This design was run with a modified .lib file in place of the original IHP SG13G2 PDK's. Gate delays, capacitances and power were changed (see the excerpt below), so these are not the results of the original IHP SG13G2. The PDK's .lef, .gds and wire RC files are unchanged.

### src/rtl/sr_ff_bank.sv
// sr_ff_bank: WIDTH independent clocked storage channels with run-time SR/JK/D/T mode,
// per-channel enable, configurable S=R=1 resolution and sticky violation flags.
// Optional feature macro: SR_VIOL_CNT_EN adds a saturating violation event counter (viol_cnt).
module sr_ff_bank #(
    parameter int unsigned       WIDTH       = 8,
    parameter int unsigned       SR_PRIORITY = 0,
    parameter logic [WIDTH-1:0]  RESET_VAL   = '0,
    parameter int unsigned       CNT_W       = 8
) (
    input  logic             clk,
    input  logic             rst,
    input  logic [1:0]       mode,
    input  logic [WIDTH-1:0] s,
    input  logic [WIDTH-1:0] r,
    input  logic [WIDTH-1:0] enable,
    input  logic             viol_clr,
    output logic [WIDTH-1:0] q,
    output logic [WIDTH-1:0] notq,
    output logic [WIDTH-1:0] viol,
    output logic             viol_any
`ifdef SR_VIOL_CNT_EN
    ,
    output logic [CNT_W-1:0] viol_cnt
`endif
);

    typedef enum logic [1:0] {
        ModeSr = 2'b00,
        ModeJk = 2'b01,
        ModeD  = 2'b10,
        ModeT  = 2'b11
    } mode_e;

    // Reject illegal configurations at elaboration.
    if (WIDTH < 1 || WIDTH > 32 || CNT_W < 1) begin : g_param_check
        $error("sr_ff_bank: WIDTH must be 1..32 and CNT_W at least 1");
    end

    logic [WIDTH-1:0] q_q, q_d;
    logic [WIDTH-1:0] viol_q, viol_d;
    logic             viol_any_q;
    logic [WIDTH-1:0] hit;

    // Next-state for each channel plus detection of enabled S=R=1 in SR mode.
    always_comb begin
        q_d    = q_q;
        viol_d = viol_clr ? '0 : viol_q;
        hit    = '0;
        for (int i = 0; i < int'(WIDTH); i++) begin
            if (enable[i]) begin
                unique case (mode_e'(mode))
                    ModeSr: begin
                        case ({s[i], r[i]})
                            2'b10: q_d[i] = 1'b1;
                            2'b01: q_d[i] = 1'b0;
                            2'b11: begin
                                hit[i] = 1'b1;
                                // Any priority code other than 1 or 2 resolves as hold.
                                if (SR_PRIORITY == 1) begin
                                    q_d[i] = 1'b1;
                                end else if (SR_PRIORITY == 2) begin
                                    q_d[i] = 1'b0;
                                end
                            end
                            default: ;
                        endcase
                    end
                    ModeJk: begin
                        case ({s[i], r[i]})
                            2'b10: q_d[i] = 1'b1;
                            2'b01: q_d[i] = 1'b0;
                            2'b11: q_d[i] = ~q_q[i];
                            default: ;
                        endcase
                    end
                    ModeD: q_d[i] = s[i];
                    ModeT: begin
                        if (s[i]) begin
                            q_d[i] = ~q_q[i];
                        end
                    end
                    default: ;
                endcase
            end
        end
        // A fresh violation beats a simultaneous clear.
        viol_d = viol_d | hit;
    end

    // State registers; reset is asynchronous and overrides everything.
    always_ff @(posedge clk or posedge rst) begin
        if (rst) begin
            q_q        <= RESET_VAL;
            viol_q     <= '0;
            viol_any_q <= 1'b0;
        end else begin
            q_q        <= q_d;
            viol_q     <= viol_d;
            viol_any_q <= |viol_d;
        end
    end

    assign q        = q_q;
    assign notq     = ~q_q;
    assign viol     = viol_q;
    assign viol_any = viol_any_q;

`ifdef SR_VIOL_CNT_EN
    localparam int unsigned     SumW   = CNT_W + 6;
    localparam logic [SumW-1:0] CntMax = {6'b0, {CNT_W{1'b1}}};

    logic [CNT_W-1:0] viol_cnt_q, viol_cnt_d;
    logic [5:0]       hit_pop;
    logic [SumW-1:0]  cnt_sum;

    // Saturating add of this edge's violating-channel count; clear restarts from zero.
    always_comb begin
        hit_pop = '0;
        for (int i = 0; i < int'(WIDTH); i++) begin
            hit_pop = hit_pop + 6'(hit[i]);
        end
        cnt_sum = (viol_clr ? '0 : SumW'(viol_cnt_q)) + SumW'(hit_pop);
        if (cnt_sum > CntMax) begin
            viol_cnt_d = '1;
        end else begin
            viol_cnt_d = cnt_sum[CNT_W-1:0];
        end
    end

    // Violation counter register.
    always_ff @(posedge clk or posedge rst) begin
        if (rst) begin
            viol_cnt_q <= '0;
        end else begin
            viol_cnt_q <= viol_cnt_d;
        end
    end

    assign viol_cnt = viol_cnt_q;
`endif

endmodule

### config.mk
export PLATFORM = ihp-sg13g2
export DESIGN_NAME = sr_ff_bank
export DESIGN_NICKNAME = d
export VERILOG_FILES = /design/src/rtl/sr_ff_bank.sv
export SDC_FILE = /design/constraint.sdc
export NUM_CORES = 1
export LEC_CHECK = 0
export ABC_AREA = 1
export BUFFER_PORTS_ARGS = -buffer_cell sg13g2_buf_2
export CAP_MARGIN = 5
export CORE_MARGIN = 20
export CORE_UTILIZATION = 55
export DETAILED_ROUTE_END_ITERATION = 7
export LIB_FILES = /design/modified/sg13g2_stdcell_typ_1p20V_25C.lib
export PLACE_DENSITY = 0.95
export SLEW_MARGIN = 10
export SYNTH_ARGS = -nofsm -noshare
export SYNTH_HDL_FRONTEND = slang
export SYNTH_SLANG_ARGS = --single-unit
### constraint.sdc
create_clock -name clk -period 1.7 [get_ports clk]
set_clock_uncertainty 0.05 [all_clocks]
set_input_delay 0.085 -clock clk [delete_from_list [all_inputs] [get_ports clk]]
set_output_delay 0.085 -clock clk [all_outputs]
set_load 0.01 [all_outputs]
### ihp-sg13g2_excerpts/config.mk
# Some lines of ihp-sg13g2/config.mk
# The design's config.mk overrides what is set with ?=.
export DONT_USE_CELLS += \
sg13g2_lgcp_1 \
sg13g2_sighold \
sg13g2_slgcp_1 \
sg13g2_dfrbp_2
export IO_PLACER_V ?= Metal2
export IO_PLACER_H ?= Metal3
export MIN_ROUTING_LAYER    ?= Metal2
export MAX_ROUTING_LAYER    ?= Metal5
### ihp-sg13g2_excerpts/tech.lef
# Some lines of ihp-sg13g2/lef/sg13g2_tech.lef
LAYER Metal2
  TYPE ROUTING ;
  DIRECTION VERTICAL ;
  PITCH 0.48 ;
  WIDTH 0.20 ;
END Metal2
LAYER Metal3
  TYPE ROUTING ;
  DIRECTION HORIZONTAL ;
  PITCH 0.42 ;
  WIDTH 0.20 ;
END Metal3
LAYER Metal4
  TYPE ROUTING ;
  DIRECTION VERTICAL ;
  PITCH 0.48 ;
  WIDTH 0.20 ;
END Metal4
LAYER Metal5
  TYPE ROUTING ;
  DIRECTION HORIZONTAL ;
  PITCH 0.42 ;
  WIDTH 0.20 ;
END Metal5
# Some lines of ihp-sg13g2/lef/sg13g2_stdcell.lef
SITE CoreSite
  CLASS CORE ;
  SIZE 0.48 BY 3.78 ;
END CoreSite
### ihp-sg13g2_excerpts/setRC.tcl
# Some lines of ihp-sg13g2/setRC.tcl
# Resistance in kohm and capacitance in pF, per um of wire. Final timing uses extracted values instead.
set_layer_rc -layer Metal2 -resistance 2.53519E-03 -capacitance 1.69121E-04
set_layer_rc -layer Metal3 -resistance 1.54329E-03 -capacitance 1.82832E-04
set_layer_rc -layer Metal4 -resistance 6.31424E-04 -capacitance 1.66454E-04
set_layer_rc -layer Metal5 -resistance 6.84051E-04 -capacitance 8.57431E-05
set_wire_rc -signal -resistance 2.07259E-03 -capacitance 1.73072E-04
set_wire_rc -clock -resistance 2.48603E-03 -capacitance 1.44812E-04
### ihp-sg13g2_excerpts/modified/cells.lib
/* modified .lib: these are not the original PDK's values */
/* Excerpt of the modified library that the flow read. Cells: for some kinds of gate, the type with
   the most instances after synthesis (run 1). Some cells of the worst setup path after layout (run
   1) are included. Some of that path's arcs have their delay table, with only the index points near
   the path's slews and loads. Further tables are examples, with their first few index points only.
   Other cells, attributes and tables are omitted. */
/* /design/modified/sg13g2_stdcell_typ_1p20V_25C.lib (modified) */
library (sg13g2_stdcell_typ_1p20V_25C) {
  delay_model : table_lookup;
  capacitive_load_unit (1,pf);
  leakage_power_unit : "1pW";
  time_unit : "1ns";
  voltage_unit : "1V";
  input_threshold_pct_fall : 50;
  input_threshold_pct_rise : 50;
  nom_voltage : 1.2;
  output_threshold_pct_fall : 50;
  output_threshold_pct_rise : 50;
  slew_lower_threshold_pct_fall : 20;
  slew_lower_threshold_pct_rise : 20;
  slew_upper_threshold_pct_fall : 80;
  slew_upper_threshold_pct_rise : 80;
  power_lut_template (POWER_7x7ds1) {
    variable_1 : input_transition_time;
    variable_2 : total_output_net_capacitance;
  }
  lu_table_template (TIMING_DELAY_7x7ds1) {
    variable_1 : input_net_transition;
    variable_2 : total_output_net_capacitance;
  }
  power_lut_template (passive_POWER_7x1ds1) {
    variable_1 : input_transition_time;
  }
  cell (sg13g2_a21oi_1) {
    area : 9.072;
    cell_leakage_power : 67.5414;
    pin (Y) {
      direction : "output";
      function : "!((A1*A2)+B1)";
      internal_power () {
        related_pin : "B1";
        rise_power (POWER_7x7ds1) {
          index_1 ("0.0186, 0.0966");
          index_2 ("0.001, 0.0234");
          values ( \
            "0.00187406, 0.00224798", \
            "0.00182439, 0.00204001" \
          );
        }
      }
    }
    pin (A1) {
      direction : "input";
      capacitance : 0.00283308;
      rise_capacitance : 0.00280676;
      fall_capacitance : 0.0028594;
    }
    pin (A2) {
      direction : "input";
      capacitance : 0.00286652;
      rise_capacitance : 0.00291007;
      fall_capacitance : 0.00282297;
    }
    pin (B1) {
      direction : "input";
      capacitance : 0.00270559;
      rise_capacitance : 0.00277187;
      fall_capacitance : 0.00263932;
    }
  }
  cell (sg13g2_a21oi_2) {
    area : 14.5152;
    pin (Y) {
      direction : "output";
      function : "!((A1*A2)+B1)";
      timing () {
        related_pin : "A2";
        timing_sense : negative_unate;
        timing_type : combinational;
        cell_rise (TIMING_DELAY_7x7ds1) {
          index_1 ("0.0186, 0.0966, 0.174");
          index_2 ("0.001, 0.0468, 0.078");
          values ( \
            "0.0499755, 0.182009, 0.270532", \
            "0.0769776, 0.214479, 0.303127", \
            "0.0926444, 0.241757, 0.331312" \
          );
        }
      }
    }
    pin (A1) {
      direction : "input";
      capacitance : 0.00546426;
      rise_capacitance : 0.00541262;
      fall_capacitance : 0.00551588;
    }
    pin (A2) {
      direction : "input";
      capacitance : 0.00571546;
      rise_capacitance : 0.00580108;
      fall_capacitance : 0.00562985;
    }
    pin (B1) {
      direction : "input";
      capacitance : 0.0053017;
      rise_capacitance : 0.00543475;
      fall_capacitance : 0.00516865;
    }
  }
  cell (sg13g2_and2_1) {
    area : 9.072;
    cell_leakage_power : 81.1899;
    pin (X) {
      direction : "output";
      function : "(A*B)";
      timing () {
        related_pin : "A";
        timing_sense : positive_unate;
        timing_type : combinational;
        cell_rise (TIMING_DELAY_7x7ds1) {
          index_1 ("0.0186, 0.0966");
          index_2 ("0.001, 0.0234");
          values ( \
            "0.0928165, 0.189115", \
            "0.137882, 0.235543" \
          );
        }
      }
    }
    pin (A) {
      direction : "input";
      capacitance : 0.00231373;
      rise_capacitance : 0.00231538;
      fall_capacitance : 0.00231207;
    }
    pin (B) {
      direction : "input";
      capacitance : 0.00230787;
      rise_capacitance : 0.00235644;
      fall_capacitance : 0.00225929;
    }
  }
  cell (sg13g2_buf_16) {
    area : 45.36;
    cell_leakage_power : 831.234;
    pin (X) {
      direction : "output";
      function : "A";
    }
    pin (A) {
      direction : "input";
      capacitance : 0.0172204;
      rise_capacitance : 0.0175092;
      fall_capacitance : 0.0169316;
    }
  }
  cell (sg13g2_dfrbpq_1) {
    area : 48.9888;
    cell_leakage_power : 250.153;
    pin (Q) {
      direction : "output";
      function : "IQ";
      timing () {
        related_pin : "CLK";
        timing_sense : non_unate;
        timing_type : rising_edge;
        cell_rise (TIMING_DELAY_7x7ds1) {
          index_1 ("0.0186, 0.0966");
          index_2 ("0.001, 0.0234");
          values ( \
            "0.190701, 0.270298", \
            "0.236537, 0.316836" \
          );
        }
      }
    }
    pin (CLK) {
      direction : "input";
      capacitance : 0.00324053;
      rise_capacitance : 0.00347414;
      fall_capacitance : 0.00296797;
      internal_power () {
        rise_power (passive_POWER_7x1ds1) {
          index_1 ("0.0186, 0.0966, 0.174");
          values ( \
            "0.00607574, 0.00586328, 0.00587779" \
          );
        }
      }
    }
    pin (D) {
      direction : "input";
      capacitance : 0.00166096;
      rise_capacitance : 0.00164915;
      fall_capacitance : 0.00167277;
    }
    pin (RESET_B) {
      direction : "input";
      capacitance : 0.00595139;
      rise_capacitance : 0.00596301;
      fall_capacitance : 0.0059417;
    }
    ff (IQ,IQN) {
      clear : "RESET_B'";
      clocked_on : "CLK";
      next_state : "D";
    }
  }
  cell (sg13g2_dlygate4sd3_1) {
    area : 16.3296;
    pin (X) {
      direction : "output";
      function : "A";
      timing () {
        related_pin : "A";
        timing_sense : positive_unate;
        timing_type : combinational;
        cell_fall (TIMING_DELAY_7x7ds1) {
          index_1 ("0.0186, 0.0966, 0.174");
          index_2 ("0.001, 0.0234, 0.039");
          values ( \
            "0.445073, 0.541944, 0.590892", \
            "0.498573, 0.595415, 0.643721", \
            "0.54339, 0.64031, 0.689338" \
          );
        }
      }
    }
    pin (A) {
      direction : "input";
      capacitance : 0.00151677;
      rise_capacitance : 0.00149799;
      fall_capacitance : 0.00153555;
    }
  }
  cell (sg13g2_inv_1) {
    area : 5.4432;
    cell_leakage_power : 29.6115;
    pin (Y) {
      direction : "output";
      function : "!(A)";
      timing () {
        related_pin : "A";
        timing_sense : negative_unate;
        timing_type : combinational;
        cell_rise (TIMING_DELAY_7x7ds1) {
          index_1 ("0.0186, 0.0966, 0.174");
          index_2 ("0.001, 0.0234, 0.039");
          values ( \
            "0.0232381, 0.0959335, 0.144795", \
            "0.0450117, 0.143938, 0.194746", \
            "0.055889, 0.181964, 0.238698" \
          );
        }
      }
      internal_power () {
        related_pin : "A";
        rise_power (POWER_7x7ds1) {
          index_1 ("0.0186, 0.0966, 0.174");
          index_2 ("0.001, 0.0234, 0.039");
          values ( \
            "0.000744001, 0.00095674, 0.000953814", \
            "0.000743781, 0.000838317, 0.00087588", \
            "0.000833686, 0.000811023, 0.000833715" \
          );
        }
      }
    }
    pin (A) {
      direction : "input";
      capacitance : 0.00301082;
      rise_capacitance : 0.00306516;
      fall_capacitance : 0.0029565;
    }
  }
  cell (sg13g2_nand2_1) {
    area : 7.2576;
    cell_leakage_power : 43.8726;
    pin (Y) {
      direction : "output";
      function : "!(A*B)";
      timing () {
        related_pin : "A";
        timing_sense : negative_unate;
        timing_type : combinational;
        cell_fall (TIMING_DELAY_7x7ds1) {
          index_1 ("0.0186, 0.0966");
          index_2 ("0.001, 0.0234, 0.039");
          values ( \
            "0.0391941, 0.161385, 0.244248", \
            "0.0688106, 0.215279, 0.29923" \
          );
        }
      }
      timing () {
        related_pin : "B";
        timing_sense : negative_unate;
        timing_type : combinational;
        cell_fall (TIMING_DELAY_7x7ds1) {
          index_1 ("0.0186, 0.0966");
          index_2 ("0.001, 0.0234");
          values ( \
            "0.0455792, 0.166628", \
            "0.0776027, 0.214578" \
          );
        }
      }
    }
    pin (A) {
      direction : "input";
      capacitance : 0.00291479;
      rise_capacitance : 0.00295692;
      fall_capacitance : 0.00287266;
    }
    pin (B) {
      direction : "input";
      capacitance : 0.0030079;
      rise_capacitance : 0.00312699;
      fall_capacitance : 0.0028888;
    }
  }
  cell (sg13g2_nor2_1) {
    area : 7.2576;
    cell_leakage_power : 48.0956;
    pin (Y) {
      direction : "output";
      function : "!(A+B)";
      timing () {
        related_pin : "B";
        timing_sense : negative_unate;
        timing_type : combinational;
        cell_rise (TIMING_DELAY_7x7ds1) {
          index_1 ("0.0186, 0.0966");
          index_2 ("0.001, 0.0234");
          values ( \
            "0.0389881, 0.184672", \
            "0.0641501, 0.223507" \
          );
        }
      }
    }
    pin (A) {
      direction : "input";
      capacitance : 0.00270621;
      rise_capacitance : 0.00268084;
      fall_capacitance : 0.00273157;
    }
    pin (B) {
      direction : "input";
      capacitance : 0.00259796;
      rise_capacitance : 0.00266357;
      fall_capacitance : 0.00253235;
    }
  }
}
# results with the modified .lib
* Word level (Yosys, flattened, before mapping)
Index checks and enable logic that the tools add are counted.
Widths: inputs -> output; s select.
** Storage, ports and cells
- Word-level logic and storage cells :: 138
- Register bits :: 17
- Output and inout port bits :: 25
- Input port bits :: 29
** Cells by class
- Reduce and logical (&&, ||, !) cells :: 10
- Mux-type cells :: 57
- Eq/ne operators :: 51
- Bitwise operators :: 10
** Operator list (count)
- $eq 2x2->1 const B :: 18
- $mux 1 :: 32
- $pmux 1 s4 :: 8
- $reduce_and 4->1 :: 8
- $ne 4x1->1 const B :: 7
- $pmux 1 s3 :: 8
- $ne 3x3->1 const B :: 7
- $eq 2x1->1 const B :: 9
- $ne 2x2->1 const B :: 8
- $pmux 1 s2 :: 8
- $mux 8 :: 1
- $not 1->1 :: 8
- $not 8->8 :: 1
- $or 8x8->8 :: 1
- $reduce_or 8->1 :: 1
- $ne 4x4->1 const B :: 1
- $ne 3x1->1 const B :: 1
- $logic_not 2->1 :: 1

* Longest topological paths before layout
Gate-level depths: netlist (run 1).
- Depth in word-level cells :: 6
- Mapped depth :: 8
- Mapped depth without buffers :: 7

* Least setup slack after synthesis (run 1)
Ideal clock, no wire load.
- Path kind :: input-to-reg
- Start :: in mode[1]
- End :: reg q_q[2], in the netlist q[2]
- Library setup time :: 0.149 ns
- Arrival :: 0.587 ns
- Setup slack :: 0.915 ns
- Stages :: 7
- Required time :: 1.501 ns
- Path buffers :: 1
- Cells stage by stage :: buf_16 > nor2_2 > inv_4 > nor2_2 > nor2b_2 > and2_1 > a21oi_2
** On the way
- Cells in the longest elaborated chain, start to end :: 3
- Elaborated cells between the ends (all ways) :: 9
- Those cells by class :: eq/ne: 6; mux: 1; reduce/logical: 2
** RTL lines
- start: declaration :: line 12 : input logic [1:0] mode,
- $eq 2x1->1, or another cell as far along :: line 51 : unique case (mode_e'(mode))
- $ne 4x1->1 (no line), or another cell as far along
- $reduce_and 4->1 (no line)
- end signal: assignment :: line 97 : q_q <= q_d;
- end: declaration :: line 39 : logic [WIDTH-1:0] q_q, q_d;
Parallel ways exist; a longest one is shown, timed or not.
A chain may end at the register's enable or synchronous reset.

* Worst setup path after layout (run 1)
- Start :: in enable[1]
- End :: reg viol_any_q, in the netlist viol_any
** On the way
- Cells in the longest elaborated chain, start to end :: 3
** RTL lines
- start: declaration :: line 15 : input logic [WIDTH-1:0] enable,
- $mux 1 :: line 50 : if (enable[i]) begin
- $or 8x8->8 :: line 87 : viol_d = viol_d | hit;
- $reduce_or 8->1 :: line 99 : viol_any_q <= |viol_d;
- end signal: assignment :: line 99
- end: declaration :: line 41 : logic viol_any_q;
No other way between the ends.

* Use of the excerpt's cells after synthesis (run 1)
** Cells by type
- inv_1 :: count 32, total area 174.2 sq um
- nand2_1 :: count 20, total area 145.2 sq um
- dfrbpq_1 :: count 17, total area 832.8 sq um
- a21oi_1 :: count 17, total area 154.2 sq um
- nor2_1 :: count 14, total area 101.6 sq um
- a21oi_2 :: count 10, total area 145.2 sq um
- and2_1 :: count 2, total area 18.1 sq um
- buf_16 :: count 1, total area 45.4 sq um
- types not in the excerpt (14) :: count 60, total area 696.6 sq um
- all cells :: count 173, total area 2313.2 sq um

* Slew, load and delay along the final worst setup path (run 1)
Loads are pin plus wire capacitance. Wire resistance can move a delay away from a plain table lookup.
** Start of the path
- Path kind :: input-to-reg
- Input arrival :: 0.0850 ns
** Arcs
- dlygate4sd3_1 :: timing arc A to X, edge in and out fall to fall, wire delay to the input 0.0000 ns, slew at the input 0.0001 ns, fanout 1, load capacitance 0.0045 pF, cell delay 0.4475 ns, arrival at the output 0.5326 ns
- buf_2 :: timing arc A to X, edge in and out fall to fall, wire delay to the input 0.0000 ns, slew at the input 0.0509 ns, fanout 2, load capacitance 0.0124 pF, cell delay 0.1133 ns, arrival at the output 0.6459 ns
- a21oi_2 :: timing arc A2 to Y, edge in and out fall to rise, wire delay to the input 0.0002 ns, slew at the input 0.0396 ns, fanout 2, load capacitance 0.0085 pF, cell delay 0.0792 ns, arrival at the output 0.7253 ns
- nand2_1 :: timing arc B to Y, edge in and out rise to fall, wire delay to the input 0.0001 ns, slew at the input 0.0632 ns, fanout 1, load capacitance 0.0043 pF, cell delay 0.0831 ns, arrival at the output 0.8085 ns
- nor2_1 :: timing arc B to Y, edge in and out fall to rise, wire delay to the input 0.0000 ns, slew at the input 0.0569 ns, fanout 1, load capacitance 0.0068 pF, cell delay 0.0906 ns, arrival at the output 0.8992 ns
- nand2_1 :: timing arc A to Y, edge in and out rise to fall, wire delay to the input 0.0001 ns, slew at the input 0.0850 ns, fanout 1, load capacitance 0.0022 pF, cell delay 0.0720 ns, arrival at the output 0.9713 ns
** End of the path
- Arrival :: 0.9713 ns
- Required time :: 1.7516 ns
- Setup slack :: 0.7803 ns

# results with the modified .lib
==> impl_metrics.csv, run 1 <==
group,metric,value,unit
final_layout,nets,270,
place,dpl.cell_count,230,
cts,tritoncts,"done",
cts,cts_made_buffers,5,
floorplan,core,0.00389,sq mm
setup_path,critical_path_capture_point,"viol_any",
cts,cts_setup_buffers,0,
final_layout,post_route_cells_drive_above_1_share,0.417,
final_layout,multiInputGateArea,0.00121,sq mm
cts,worstSkewPairLatency,250,ps
final_layout,area.growth.synth_to_final,25.5,%
floorplan,placementRows,16,
setup_path,cp-startpoint,"enable[1]",
floorplan,die_height,105,um
final_layout,final.fill_count,183,
floorplan,die_area,0.0110,sq mm
cts,ctsLongestPathBuffers,2,
sta,hold_viol,0,
floorplan,nWellTaps,0,
global_routing,global_router_s_overall_resource_usage,0.0677,
sta,tightest_slew,314,ps
yosys,syn_inst,173,
cts,clock_sinks,17,
yosys,synth_area,0.00231,sq mm
routing,detail_route.iter0.violations,43,
sta,postLayoutSetupSlackWorst,780,ps
yosys,synth_cell_types,22,
yosys,post_synth.cell_area_avg,13.4,sq um
final_layout,area.sequential,833,sq um
hold_path,hold-path-cell-count,3,
flow_run,timing.max_cap.violations,0,
final_layout,layoutNonFillerInstCount,242,
power_and_ir_drop,irDropWorstVdd,1670,uV
routing,drt_wl_total,5.09,mm
routing,route.detailed.vias_per_inst,5.32,
global_routing,grt_pass1_wl,8.15,mm
final_layout,layout_common_cells,"58 x buf_2, 35 x inv_1, 20 x nand2_1",
yosys,synth_seq_cells,17,
sta,final_min_period_over_clock_period,0.541,
place,port-buffer-count,53,
final_layout,diodes,0,
setup_path,rrSetupSlack,830,ps
yosys,postSynthNetCount,202,
setup_path,worst_r2r_path_depth,5,
floorplan,floorplan.io_pins,54,
global_routing,first_global_vias,1315,
routing,dr.pass1.iters,4,
setup_path,regToRegEndpoint,"viol_any",
setup_path,type_of_the_worst_setup_path,"input port to register",
setup_path,critical_path.reg2reg.startpoint,"viol[1]",
sta,timing_max_transition_violations_final,0,
setup_path,worst_setup_path_end_kind,"register",
setup_path,arrival_time_of_data_at_the_critical_path_endpoint,970,ps
cts,ctsRootBufferMaster,"buf_2",
place,detailedPlace.worstSlack,603,ps
global_routing,grt-ovfl-total,0,
power_and_ir_drop,power.total,713,uW
global_routing,grt_start_max_net_pins,9,
global_routing,antenna_violations_before_repair,0,
cts,path_clk_slew,70,ps
sta,unrepaired_setup_endpoints_after_global_routing,"no",
sta,final_period_minus_worst_setup_slack,920,ps
place,half_perimeter_wire_length_after_detailed_placement,4.26,mm
setup_path,critical_path.startpoint_type,"input port",
routing,postRouteAntennaNets,0,
final_layout,mostFrequentLayoutCell,"buf_2",
floorplan,die_w,105,um
sta,setup_viol,0,
sta,final.setup.tns,0,ps
cts,htree_levels,2,
routing,drc,0,
final_layout,post-route-util,0.746,
setup_path,critPathRequiredTime,1750,ps
sta,maxSlewHeadroom,0.875,
yosys,yosysWarningCount,1,
setup_path,path_max_fanout,2,
routing,detail_route.wl_per_cell,21.0,um
floorplan,initial_core_util,0.595,
sta,fanout_violations,0,
power_and_ir_drop,power_leakage,40.2,nW
sta,max_freq,1090,MHz
hold_path,worstHoldPathType,"input port to register",
place,gpl.final_weighted_congestion,0.538,
power_and_ir_drop,power_density,245,mW/mm^2
yosys,yosysSeqAreaShare,0.360,
routing,vias,1287,
status,outcome,"completed",
[worst max-delay path: stages]
cell           delay, ps
dlygate4sd3_1        450
buf_2                110
a21oi_2               80
nand2_1               80
nor2_1                90
nand2_1               70
[metal layers]
metal | vias up | global-route usage | wire [um]
Metal5 | - | 0 | 0
Metal4 | 0 | 0.000904 | 179
Metal3 | 27 | 0.0957 | 2000
Metal2 | 565 | 0.187 | 2910
Metal1 | 695 | - | -
[cells by family after synthesis]
logic type	count (synthesis)	share of synthesized area
and+or+nand+nor	85	0.355
buffers and inverters	37	0.118
AOI/OAI and AO/OA	34	0.167
DFF	17	0.360
[how the worst min path moves through the flow]
| stage | startpoint | to |
|---|---|---|
| after global routing | enable[4] | viol[4] |
| after detailed placement | enable[6] | viol[6] |
| after global placement | enable[1] | viol[1] |
| final | enable[7] | viol[7] |
| after floorplan | enable[0] | viol[0] |
| after CTS | enable[6] | viol[6] |
[repair_timing]
| action | 4_1_cts | 5_1_grt |
|---|---|---|
| hold buffers | 3 | 1 |
| endpoints found under the hold margin | 3 | 1 |
| resized for setup | 0 | 0 |
| endpoints found under the setup margin | 0 | 0 |
[area by class of cell]
class / count / area share
clock buffer: 5 / 0.0156
clock inverter: 3 / 0.00563
inverter: 34 / 0.0700
multi-input combinational: 119 / 0.416
sequential: 17 / 0.287
timing repair buffer: 64 / 0.206
[sequential cells by signal, summed over array words and instances, names as in the netlist]
name      cells
q             8
viol          8
viol_any      1
[per-stage QoR]
| stage | cell area, sq um | hold WS (ps) |
|---|---|---|
| after floorplan | 2310 | 167 |
| after global placement | 2780 | 266 |
| after detailed placement | 2780 | 265 |
| after CTS | 2890 | 3.10 |
| after global routing | 2900 | 12.6 |
| final | 2900 | 22.1 |
[synth_stat cells]
cell type	count	share of area
nand2_1	20	0.063
a221oi_1	3	0.019
nand2b_2	5	0.031
a21oi_2	10	0.063
inv_8	1	0.0078
buf_2	1	0.0039
a21oi_1	17	0.067
nor3_1	6	0.024
dfrbpq_1	17	0.36
buf_16	1	0.020
buf_4	1	0.0063
inv_4	1	0.0047
a22oi_1	4	0.019
nor2b_2	6	0.033
nor3_2	5	0.035
inv_1	32	0.075
nor2b_1	10	0.039
nand2_2	5	0.024
nand3_1	2	0.0078
and2_1	2	0.0078
nor2_2	10	0.047
nor2_1	14	0.044
[power breakdown]
group | total [mW] | internal [mW] | switching, mW
Sequential | 0.339 | 0.319 | 0.0193
Combinational | 0.213 | 0.0875 | 0.125
Clock | 0.161 | 0.0564 | 0.105
Note: power is estimated with default switching activity, not from simulation.
==> inputs of run 2 (changes only) <==
Settings changed: CORE_UTILIZATION 55 to 46, PLACE_DENSITY 0.95 to 0.89.
Clock period 1.7 ns to 0.8 ns, I/O delays scaled along.
# results with the modified .lib
==> run 2 against run 1 <==
  * Global-route usage down 0.59 points
  * The flow now finishes with violations (hold timing, setup timing)
  * Critical endpoint unchanged
  * Final area up 7.0%
  * Largest power group unchanged
  * Cell count up 5.4%
  * Wire length is 4.1% higher
==> impl_metrics.csv, run 2 (synthesis gave the netlist of run 1 again) <==
group,metric,value,unit
place,port-buffer-count,53,
sta,timing_max_transition_violations_final,0,
cts,tritoncts,"done",
routing,route.detailed.vias_per_inst,5.25,
cts,clock_sinks,17,
setup_path,worst_setup_path_end_kind,"register",
routing,drt-metal2-wl,2.79,mm
place,half_perimeter_wire_length_after_detailed_placement,4.53,mm
place,placedInstanceArea,0.00290,sq mm
routing,drt_wl_total,5.30,mm
floorplan,nWellTaps,0,
routing,detail_route.iter0.violations,57,
floorplan,die_height,111,um
global_routing,first_global_vias,1381,
global_routing,grt-ovfl-total,0,
final_layout,final_design_area_no_fill,0.00311,sq mm
sta,unrepaired_setup_endpoints_after_global_routing,"yes",
global_routing,global_router_s_overall_resource_usage,0.0618,
routing,detail_route.wl_per_cell,20.8,um
routing,dr.pass1.iters,4,
global_routing,antenna_violations_before_repair,0,
place,gpl.final_weighted_congestion,0.519,
final_layout,diodes,0,
setup_path,path_buf_inv,0,
sta,tightest_slew,172,ps
setup_path,type_of_the_worst_setup_path,"register to register",
power_and_ir_drop,power_density,534,mW/mm^2
sta,fin_hold_ws,-27.0,ps
routing,metal3_length,2.37,mm
final_layout,mostFrequentLayoutCell,"buf_2",
sta,max_freq,1200,MHz
cts,ctsLongestPathBuffers,2,
hold_path,worstHoldPathType,"input port to register",
setup_path,critical-path-slowest-cell,"dfrbpq_1",
global_routing,grt_pass1_wl,8.26,mm
sta,hold_viol,2,
sta,fanout_violations,0,
floorplan,floorplan.io_pins,54,
final_layout,post-route-util,0.647,
sta,setup_viol,1,
status,outcome,"finished, violations left",
setup_path,path_delay_family,"simple AND/OR/NAND/NOR gates",
setup_path,path_max_fanout,2,
floorplan,core,0.00480,sq mm
final_layout,nets,283,
status,failed_checks,"hold timing, setup timing",
routing,metal4RoutedLength,142,um
cts,ctsRootBufferMaster,"buf_4",
power_and_ir_drop,power_leakage,59.1,nW
setup_path,highest_cell_delay_on_the_worst_timing_path,230,ps
global_routing,grt_start_max_net_pins,9,
floorplan,placementRows,18,
floorplan,die_area,0.0123,sq mm
cts,cts_made_buffers,5,
cts,worstSkewPairLatency,240,ps
sta,final_min_period_over_clock_period,1.04,
cts,htree_levels,2,
floorplan,die_w,111,um
routing,drc,0,
setup_path,cp_cell_sequence,"nor2b_1, a21oi_2, nand2_1, nor2_1, nand2_2",
final_layout,area.growth.synth_to_final,34.3,%
routing,vias,1340,
final_layout,post_route_cells_drive_above_1_share,0.510,
power_and_ir_drop,irDropWorstVdd,4810,uV
sta,postLayoutSetupSlackWorst,-35.7,ps
flow_run,timing.max_cap.violations,0,
cts,path_clk_slew,60,ps
floorplan,initial_core_util,0.482,
routing,postRouteAntennaNets,0,
final_layout,layout_common_cells,"57 x buf_2, 34 x inv_1, 17 x buf_1",
setup_path,arrival_time_of_data_at_the_critical_path_endpoint,880,ps
setup_path,critical_path.startpoint_type,"register",
setup_path,critPathRequiredTime,850,ps
sta,maxSlewHeadroom,0.931,
sta,final_period_minus_worst_setup_slack,836,ps
run 2: cell count changes in the layout (fill, tap and decap cells not counted), sizes merged:
cell / previous run / this run
buf: 65 / 82
dlygate4sd3: 4 / 0
run 2: power by group:
part	switching [mW]	internal, mW
logic	0.283	0.202
registers	0.0408	0.691
clock network	0.224	0.216
run 2: worst register-to-register path, delay by kind of cell (launching register included):
family,cells,stage delay (ps)
and+or+nand+nor,4,340
DFF,1,230
AOI/OAI and AO/OA,1,70
run 2: final timing paths:
kind / startpoint / end / slack (ps) / cells after the start
setup reg to reg: viol[7] / viol_any / -40 / 5
min in group asynchronous: rst / q[4] / 50 / 2
hold reg to reg: q[3] / q[3] / 310 / 2
hold / removal: enable[6] / viol[6] / -30 / 3
setup / recovery: viol[7] / viol_any / -40 / 5
max in group asynchronous: rst / viol[2] / 380 / 3
run 2: through the flow:
stage | std cells | power, mW | hold slack (ps) | worst slack [ps] | setup TNS, ps
floorplan | 173 | 0.952 | 122 | 32.7 | 0
global placement | 242 | 1.18 | 221 | -92.3 | -732
detailed placement | 242 | 1.20 | 226 | -209 | -1200
CTS | 254 | 1.66 | -37.8 | -30.4 | -30.4
global route | 255 | 1.79 | -41.4 | -83.5 | -198
finish | 255 | 1.66 | -27.0 | -35.7 | -35.7
run 2: metal layers:
metal | track usage | part of all wire
Metal3 | 0.102 | 0.45
Metal4 | 0 | 0.027
Metal2 | 0.152 | 0.53
Metal5 | 0 | 0
run 2: repair_timing:
action                                  CTS  global route
cloned                                    0             0
endpoints found under the setup margin    2            19
setup buffers                             4             1
gates resized for setup                   6            16
pin swaps                                 3             2
endpoints found under the hold margin     3             3
run 2: layout make-up:
| cell class | count | area (sq um) |
|---|---|---|
| Fill cell | 272 | 1690 |
| Clock inverter | 3 | 16.3 |
| Inverter | 34 | 205 |
| Clock buffer | 5 | 72.6 |
| Timing Repair Buffer | 77 | 693 |
| Multi-Input combinational cell | 119 | 1270 |
| Sequential cell | 17 | 846 |
==> inputs of run 3 (changes only) <==
Settings changed: CORE_UTILIZATION 46 to 55, PLACE_DENSITY 0.89 to 0.95.
Clock period 0.8 ns to 1.04 ns, I/O delays scaled along.
# results with the modified .lib
==> run 3 against run 2 <==
  * The flow now finishes without violations
  * Final area decreased by 3.7%
  * Register-to-register slack better by 230 ps
  * Global-route usage is 0.71 points higher
  * Worst hold slack better by 66 ps
  * Combinational power shrank 26%
  * Sequential share of layout area is 0.62 points higher
  * Worst setup slack better by 200 ps
  * Sequential power fell by 24%
  * Cell count fell by 2.7%
  * First-iteration DRC count grew 25%
  * Clock-buffer cell count unchanged
==> impl_metrics.csv, run 3 (synthesis gave the netlist of run 1 again) <==
group,metric,value,unit
status,outcome,"completed",
power_and_ir_drop,irDropWorstVdd,4150,uV
sta,setup_viol,0,
floorplan,placementRows,16,
routing,route.detailed.vias_per_inst,5.31,
setup_path,critical_path.startpoint_type,"input port",
final_layout,diodes,0,
power_and_ir_drop,power_leakage,38.9,nW
place,port-buffer-count,53,
setup_path,critical_path_capture_point,"viol_any",
sta,tightest_slew,238,ps
place,gpl.final_weighted_congestion,0.530,
cts,cts_made_buffers,5,
setup_path,path_max_fanout,2,
final_layout,post-route-util,0.769,
sta,final_min_period_over_clock_period,0.846,
cts,cts_repair_resize_count,0,
sta,unrepaired_setup_endpoints_after_global_routing,"no",
setup_path,highest_cell_delay_on_the_worst_timing_path,440,ps
global_routing,antenna_violations_before_repair,0,
setup_path,path_buf_inv,2,
floorplan,initial_core_util,0.595,
setup_path,arrival_time_of_data_at_the_critical_path_endpoint,940,ps
hold_path,hold_path.startpoint,"viol_clr",
cts,htree_levels,2,
power_and_ir_drop,power_density,393,mW/mm^2
setup_path,worst_r2r_path_depth,5,
global_routing,grt-ovfl-total,0,
final_layout,area.sequential,833,sq um
floorplan,core,0.00389,sq mm
sta,max_freq,1140,MHz
final_layout,multiInputGateArea,0.00121,sq mm
final_layout,mostFrequentLayoutCell,"buf_2",
setup_path,cp_num_cells,6,
global_routing,global_router_s_overall_resource_usage,0.0689,
setup_path,type_of_the_worst_setup_path,"input port to register",
floorplan,die_w,105,um
cts,path_clk_slew,90,ps
sta,fanout_violations,0,
sta,final_period_minus_worst_setup_slack,880,ps
setup_path,critPathRequiredTime,1100,ps
flow_run,timing.max_cap.violations,0,
setup_path,critical_path.reg2reg.startpoint,"viol[3]",
floorplan,floorplan.io_pins,54,
cts,clock_sinks,17,
floorplan,nWellTaps,0,
cts,worstSkewPairLatency,260,ps
routing,postRouteAntennaNets,0,
routing,vias,1317,
global_routing,grt_start_max_net_pins,9,
global_routing,first_global_vias,1317,
setup_path,cp_cell_sequence,"dlygate4sd3_1, buf_2, a21oi_2, nand2_1, nor2_1, nand2_1",
cts,ctsLongestPathBuffers,2,
place,half_perimeter_wire_length_after_detailed_placement,4.39,mm
power_and_ir_drop,seq_power_share,0.471,
sta,final.setup.tns,0,ps
setup_path,critical-path-slowest-cell,"dlygate4sd3_1",
setup_path,regToRegEndpoint,"viol_any",
setup_path,cell_occurring_most_often_along_the_worst_timing_path,"nand2_1",
cts,cts.hold.buffers_added,7,
cts,tritoncts,"done",
power_and_ir_drop,power.clock.fraction,0.224,
routing,drt_wl_total,5.21,mm
global_routing,grt_pass1_wl,8.22,mm
power_and_ir_drop,cellInternalPower,767,uW
final_layout,layout_common_cells,"59 x buf_2, 35 x inv_1, 20 x nand2_1",
floorplan,die_area,0.0110,sq mm
power_and_ir_drop,switching_share,0.348,
cts,cts_setup_buffers,0,
routing,drc,0,
setup_path,worst_setup_path_end_kind,"register",
setup_path,path_delay_family,"buffers and inverters",
final_layout,area.growth.synth_to_final,29.3,%
sta,timing_max_transition_violations_final,0,
final_layout,post_route_cells_drive_above_1_share,0.415,
sta,hold_viol,0,
sta,maxSlewHeadroom,0.905,
final_layout,final.fill_count,184,
setup_path,rrSetupSlack,190,ps
hold_path,worstHoldPathType,"input port to register",
routing,detail_route.iter0.violations,71,
cts,ctsRootBufferMaster,"buf_2",
final_layout,nets,276,
routing,detail_route.wl_per_cell,21.0,um
power_and_ir_drop,combinationalPowerShare,0.306,
routing,dr.pass1.iters,4,
setup_path,cp-startpoint,"enable[3]",
floorplan,die_height,105,um
power_and_ir_drop,total_switching_power,409,uW
run 3: cell count changes in the layout (fill, tap and decap cells not counted), moves of 4 or more:
cell / previous run / this run
dlygate4sd3_1: 0 / 8
a21oi_1: 13 / 17
nand2_1: 15 / 20
buf_1: 17 / 7
a21oi_2: 14 / 10
dfrbpq_2: 7 / 0
nand2_2: 10 / 5
buf_4: 7 / 1
dfrbpq_1: 10 / 17
run 3: how the worst min path moves through the flow:
stage	slack, ps	cells past startpoint	to
3_3_place_gp	230	3	viol[7]
4_1_cts	7	3	viol[6]
3_5_place_dp	230	3	viol[7]
2_1_floorplan	130	2	viol[0]
6_report	40	4	viol[1]
5_1_grt	40	4	viol[1]
run 3: worst reg2reg max path, stage by stage, from the launching register on:
cell and delay [ps]:
dfrbpq_1 250, nor2b_1 90, a21oi_2 80, nand2_1 100, nor2_1 80, nand2_1 70
run 3: cell type report:
class                      instances  share of cell area
sequential                        17               0.278
multi-input combinational        119               0.404
timing repair buffer              70               0.229
clock buffer                       5              0.0152
inverter                          34              0.0679
clock inverter                     3             0.00546
run 3: metal layers:
metal	wire length, um	GRT usage	vias to the layer above
Metal3	2000	0.0920	28
Metal4	156	0	0
Metal5	0	0	-
Metal2	3050	0.198	582
Metal1	-	-	707
run 3: power groups by stage:
stage | logic (mW) | clock network (mW) | registers [mW]
2_1_floorplan | 0.161 | 0 | 0.572
3_5_place_dp | 0.345 | 0 | 0.564
4_1_cts | 0.361 | 0.263 | 0.554
3_3_place_gp | 0.336 | 0 | 0.564
5_1_grt | 0.401 | 0.289 | 0.560
6_report | 0.360 | 0.263 | 0.554
run 3: per-stage QoR:
step / power [mW] / setup slack, ps / hold slack (ps) / cell area [sq um] / std cells
after floorplan: 0.733 / 273 / 134 / 2310 / 173
after global placement: 0.900 / 80.1 / 229 / 2800 / 232
after detailed placement: 0.909 / 69.3 / 232 / 2800 / 232
after CTS: 1.18 / 155 / 7.00 / 2980 / 247
after global routing: 1.25 / 129 / 37.8 / 2990 / 248
final: 1.18 / 160 / 38.9 / 2990 / 248
